===== src/rtl/dmem_arbiter_if.sv =====
// Requester-side bundle for one DMEM arbiter port: request fields plus grant/response.
interface dmem_arbiter_if;
    logic        req;
    logic        we;
    logic [31:0] addr;
    logic [31:0] wdata;
    logic [3:0]  wstrb;
    logic        gnt;
    logic        rvalid;
    logic [31:0] rdata;
    logic        err;

    modport master (
        output req, we, addr, wdata, wstrb,
        input  gnt, rvalid, rdata, err
    );

    modport slave (
        input  req, we, addr, wdata, wstrb,
        output gnt, rvalid, rdata, err
    );
endinterface


===== src/rtl/dmem_arbiter.sv =====
// Two-port round-robin arbiter for the single-ported DMEM with 1-cycle response routing.
module dmem_arbiter #(
    parameter  int unsigned MEM_WORDS = 4096,
    localparam int unsigned AW        = $clog2(MEM_WORDS)
) (
    input  logic                 clk,
    input  logic                 reset,
    dmem_arbiter_if.slave        p0,
    dmem_arbiter_if.slave        p1,
    output logic                 mem_en,
    output logic                 mem_we,
    output logic [AW-1:0]        mem_addr,
    output logic [31:0]          mem_wdata,
    output logic [3:0]           mem_wstrb,
    input  logic [31:0]          mem_rdata
);

    typedef struct packed {
        logic valid;
        logic port;
        logic is_read;
        logic err;
    } rsp_t;

    rsp_t        rsp_q;
    logic        last_grant_q;
    logic        any_req;
    logic        sel_p1;
    logic        win_we;
    logic [31:0] win_addr;
    logic [31:0] win_wdata;
    logic [3:0]  win_wstrb;
    logic        in_range;
    logic        rsp_live;
    logic [31:0] rsp_data;
    logic        unused_addr_lsb;

    // Pick the winner: sole requester, else the port not granted most recently
    always_comb begin
        any_req = !reset && (p0.req || p1.req);
        if (p0.req && p1.req) begin
            sel_p1 = !last_grant_q;
        end else begin
            sel_p1 = p1.req;
        end
        win_we    = sel_p1 ? p1.we    : p0.we;
        win_addr  = sel_p1 ? p1.addr  : p0.addr;
        win_wdata = sel_p1 ? p1.wdata : p0.wdata;
        win_wstrb = sel_p1 ? p1.wstrb : p0.wstrb;
        in_range  = (win_addr[31:AW+2] == '0);
    end

    assign unused_addr_lsb = ^win_addr[1:0];

    // Grants and memory port; out-of-range grants never touch the array
    always_comb begin
        mem_en    = 1'b0;
        mem_we    = 1'b0;
        mem_addr  = '0;
        mem_wdata = '0;
        mem_wstrb = '0;
        p0.gnt    = any_req && !sel_p1;
        p1.gnt    = any_req && sel_p1;
        if (any_req && in_range) begin
            mem_en    = 1'b1;
            mem_we    = win_we;
            mem_addr  = win_addr[AW+1:2];
            mem_wdata = win_wdata;
            mem_wstrb = win_wstrb;
        end
    end

    // Round-robin history and the single-entry response register
    always_ff @(posedge clk) begin
        if (reset) begin
            last_grant_q <= 1'b1;
            rsp_q        <= '0;
        end else begin
            if (any_req) begin
                last_grant_q <= sel_p1;
            end
            rsp_q.valid   <= any_req;
            rsp_q.port    <= sel_p1;
            rsp_q.is_read <= !win_we;
            rsp_q.err     <= !in_range;
        end
    end

    // Route the response to its owner; reset suppresses an in-flight response
    always_comb begin
        rsp_live  = rsp_q.valid && !reset;
        rsp_data  = (rsp_q.is_read && !rsp_q.err) ? mem_rdata : 32'h0;
        p0.rvalid = rsp_live && !rsp_q.port;
        p0.err    = rsp_live && !rsp_q.port && rsp_q.err;
        p0.rdata  = (rsp_live && !rsp_q.port) ? rsp_data : 32'h0;
        p1.rvalid = rsp_live && rsp_q.port;
        p1.err    = rsp_live && rsp_q.port && rsp_q.err;
        p1.rdata  = (rsp_live && rsp_q.port) ? rsp_data : 32'h0;
    end

endmodule


===== src/flat_wrapper.sv =====
// flat-port wrapper written by rule: the top's interface ports become plain ports
module dmem_arbiter_flat 
#(
    parameter  int unsigned MEM_WORDS = 4096,
    localparam int unsigned AW        = $clog2(MEM_WORDS)
)
  (clk, reset, mem_en, mem_we, mem_addr, mem_wdata, mem_wstrb, mem_rdata, p0_req, p0_we, p0_addr, p0_wdata, p0_wstrb, p0_gnt, p0_rvalid, p0_rdata, p0_err, p1_req, p1_we, p1_addr, p1_wdata, p1_wstrb, p1_gnt, p1_rvalid, p1_rdata, p1_err);
  dmem_arbiter_if p0_i ();
  dmem_arbiter_if p1_i ();
  input  logic clk;
  input  logic reset;
  output logic mem_en;
  output logic mem_we;
  output logic [AW-1:0] mem_addr;
  output logic [31:0] mem_wdata;
  output logic [3:0] mem_wstrb;
  input  logic [31:0] mem_rdata;
  input wire logic [$bits(p0_i.req)-1:0] p0_req;
  input wire logic [$bits(p0_i.we)-1:0] p0_we;
  input wire logic [$bits(p0_i.addr)-1:0] p0_addr;
  input wire logic [$bits(p0_i.wdata)-1:0] p0_wdata;
  input wire logic [$bits(p0_i.wstrb)-1:0] p0_wstrb;
  output wire logic [$bits(p0_i.gnt)-1:0] p0_gnt;
  output wire logic [$bits(p0_i.rvalid)-1:0] p0_rvalid;
  output wire logic [$bits(p0_i.rdata)-1:0] p0_rdata;
  output wire logic [$bits(p0_i.err)-1:0] p0_err;
  input wire logic [$bits(p1_i.req)-1:0] p1_req;
  input wire logic [$bits(p1_i.we)-1:0] p1_we;
  input wire logic [$bits(p1_i.addr)-1:0] p1_addr;
  input wire logic [$bits(p1_i.wdata)-1:0] p1_wdata;
  input wire logic [$bits(p1_i.wstrb)-1:0] p1_wstrb;
  output wire logic [$bits(p1_i.gnt)-1:0] p1_gnt;
  output wire logic [$bits(p1_i.rvalid)-1:0] p1_rvalid;
  output wire logic [$bits(p1_i.rdata)-1:0] p1_rdata;
  output wire logic [$bits(p1_i.err)-1:0] p1_err;
  assign p0_i.req = p0_req;
  assign p0_i.we = p0_we;
  assign p0_i.addr = p0_addr;
  assign p0_i.wdata = p0_wdata;
  assign p0_i.wstrb = p0_wstrb;
  assign p0_gnt = p0_i.gnt;
  assign p0_rvalid = p0_i.rvalid;
  assign p0_rdata = p0_i.rdata;
  assign p0_err = p0_i.err;
  assign p1_i.req = p1_req;
  assign p1_i.we = p1_we;
  assign p1_i.addr = p1_addr;
  assign p1_i.wdata = p1_wdata;
  assign p1_i.wstrb = p1_wstrb;
  assign p1_gnt = p1_i.gnt;
  assign p1_rvalid = p1_i.rvalid;
  assign p1_rdata = p1_i.rdata;
  assign p1_err = p1_i.err;
  dmem_arbiter #(.MEM_WORDS(MEM_WORDS)) u_core (.clk(clk), .reset(reset), .p0(p0_i), .p1(p1_i), .mem_en(mem_en), .mem_we(mem_we), .mem_addr(mem_addr), .mem_wdata(mem_wdata), .mem_wstrb(mem_wstrb), .mem_rdata(mem_rdata));
endmodule

===== config.mk =====
export PLATFORM = asap7
export DESIGN_NAME = dmem_arbiter_flat
export DESIGN_NICKNAME = d
export VERILOG_FILES = /design/src/rtl/dmem_arbiter_if.sv /design/src/rtl/dmem_arbiter.sv /design/src/flat_wrapper.sv
export SDC_FILE = /design/constraint.sdc
export NUM_CORES = 1
export LEC_CHECK = 0
export ABC_AREA = 1
export ABC_CLOCK_PERIOD_IN_PS = 590
export CORE_ASPECT_RATIO = 0.8
export CORE_MARGIN = 0.75
export CORE_UTILIZATION = 40
export CORNER = TC
export DETAILED_ROUTE_END_ITERATION = 16
export DONT_BUFFER_PORTS = 1
export HOLD_SLACK_MARGIN = 6.0
export SYNTH_ARGS = -nofsm -noshare
export SYNTH_HDL_FRONTEND = slang
export SYNTH_SLANG_ARGS = --single-unit

===== constraint.sdc =====
# times in ps, capacitances in fF
create_clock -name clk -period 590 [get_ports clk]
set_input_delay 88.5 -clock clk [delete_from_list [all_inputs] [get_ports clk]]
set_output_delay 88.5 -clock clk [all_outputs]
set_load 5 [all_outputs]

==> metrics.txt <==
vias 2607; Inserted Diodes 0; Synthesized Nets 479; worst path cell trace INVx1 > AOI21x1 > NOR2x1 > NAND2x1 > NOR2x1 > OAI21x1 > BUFx6f > NOR2x1; pin count of the biggest net entering global routing 65; CP max stage cell DFFHQNx1; Buf+Inv Stages, Crit Path 2; Worst Hold Class input port to flip-flop; CP Launch Type flip-flop; critical path arrival 331 ps; CTS buffer count 3; Tot Pwr 0.0545 mW; Distinct cells, synth 14; Max stage delay on crit path 62 ps; Post-Syn Area 28.5 um2; commonest cells after routing, fill and taps aside NOR2x1 (78), AND3x1 (65), AND2x2 (53), AOI21x1 (50), INVx1 (9); vias in the first global route 2620; RSZ-0062 raised after global routing no; post-route cell area 28.9 um2; Initial Utilization 0.417; Slew @ Worst Pin 226 ps; share of layout cells above drive strength 1 0.224; Total Routing Usage GR 0.0932; Post-layout nets 461; Critical Path RT 501 ps; first-pass GRT wire length 1.21 mm; Port Buffer Count 0; area grow syn2layout 1.17%; Seq cells post-synth 5; clk buf depth 2; worst vdd ir 532 uV; Leak 21.3 nW; worst-path fanout max 50; setup TNS 0 ps; Post-CTS Setup Bufs 0; CTS tree done; Syn Area/Cell 0.0936 um2; DRT Wirelength 834 um; Pins Over Slew Limit 0; DIE AREA 99.1 um2; std cell rows 27; f_max 2390 MHz; PD cells 1890 nW/um2; dpl hpwl 722 um; synthesis warning total 1; family with the most delay on the worst path simple AND/OR/NAND/NOR gates; Clk Latency, worst-skew pair 35 ps; min Tclk post-route 419 ps; Critical Path Sink Type primary output; Die W 10.9 um; sequential element share of the synthesized area 0.0511; GP Congestion 0.594; DRC 0; total congestion overflow 0; crit path kind flip-flop to primary output; final-report setup violation count 0; die height 9.06 um; Syn Inst Count 305; Slew headroom 0.294; initial drt markers 99; total I/O pin count 294; CTS root buffer BUFx2; Final Cycle Share 0.711; most numerous cell on the critical path NOR2x1; Clock transition at path regs 12 ps; DP Area 28.6 um2; commonest non-fill, non-tap cell in the layout NOR2x1; Sink Count 5; DR pass1 iterations 3; mean routed wirelength per cell 2.45 um; # hold bufs at CTS 0; Max-Cap Viols 0; vias per cell 7.67; Fillers 367; H-tree Lvls 1; Core Area 68.5 um2; ANT nets after route 0; cts repair resizes 0; Clock Skew 1.12 ps; status complete, no violations; Final Hold Vio Count 0
==> routing by layer <==
layer	track usage	wire [um]
M5	0.0631	126
M7	0	0
M6	0	0
M4	0.0749	173
M2	0.175	239
M3	0.151	295
==> Yosys cell counts <==
cell type,instances,share of area
BUFx2,29,0.074
AND3x1,65,0.20
OR2x2,1,0.0031
AOI21x1,50,0.20
NOR3x1,1,0.0056
AND2x2,53,0.16
OAI21x1,2,0.0082
NAND3x1,1,0.0056
NAND2x1,8,0.025
NOR2x1,78,0.24
INVx1,9,0.014
DFFHQNx1,5,0.051
OR3x1,2,0.0061
AO21x1,1,0.0031
==> path summary, 6_finish.rpt <==
check / end / from / cells past startpoint / slack (ps)
setup / recovery: mem_wstrb[0] / u_core.last_grant_q / 8 / 171
hold reg to reg: u_core.last_grant_q / u_core.last_grant_q / 2 / 88
setup reg to reg: u_core.rsp_q[1] / u_core.last_grant_q / 5 / 312
hold / removal: u_core.rsp_q[2] / reset / 1 / 49
==> where the power goes <==
group / switching, mW / leakage, nW / internal (mW)
clock network: 0.00396 / 0.273 / 0.00677
logic: 0.0197 / 19.9 / 0.0130
registers: 0.000419 / 1.14 / 0.0106
==> worst register-to-register path: stages, from the launching register on <==
cell and delay [ps]:
DFFHQNx1 62, INVx1 15, AOI21x1 18, BUFx3 79, AOI21x1 68, AND2x2 32
==> kinds of logic after synthesis <==
kind of cell | synth area share
compound gates | 0.216
buf+inv | 0.0878
flops | 0.0511
simple gates | 0.646
==> layout make-up <==
type                            count  area, um2  share of cell area
Clock buffer                        4      0.292              0.0101
Tap cell                           54       1.57              0.0545
Sequential cell                     5       1.46              0.0505
Inverter                            9      0.394              0.0136
Timing Repair Buffer                6      0.583              0.0202
Multi-Input combinational cell    262       24.6               0.851
==> state kept, by name, summed over array words and instances, names as in the netlist <==
signal / flops
u_core.rsp_q: 4
u_core.last_grant_q: 1
==> per-stage QoR <==
| stage | utilization | hold WS [ps] | worst slack (ps) | instances |
|---|---|---|---|---|
| after detailed placement | 0.417 | 85.9 | 203 | 336 |
| after floorplan | - | 82.9 | 220 | 305 |
| after CTS | 0.422 | 48.1 | 188 | 340 |
| after global routing | 0.422 | 47.4 | 164 | 340 |
| final | 0.422 | 48.9 | 171 | 340 |
| after global placement | 0.417 | 85.1 | 202 | 336 |
(Power assumes the default switching activity.)
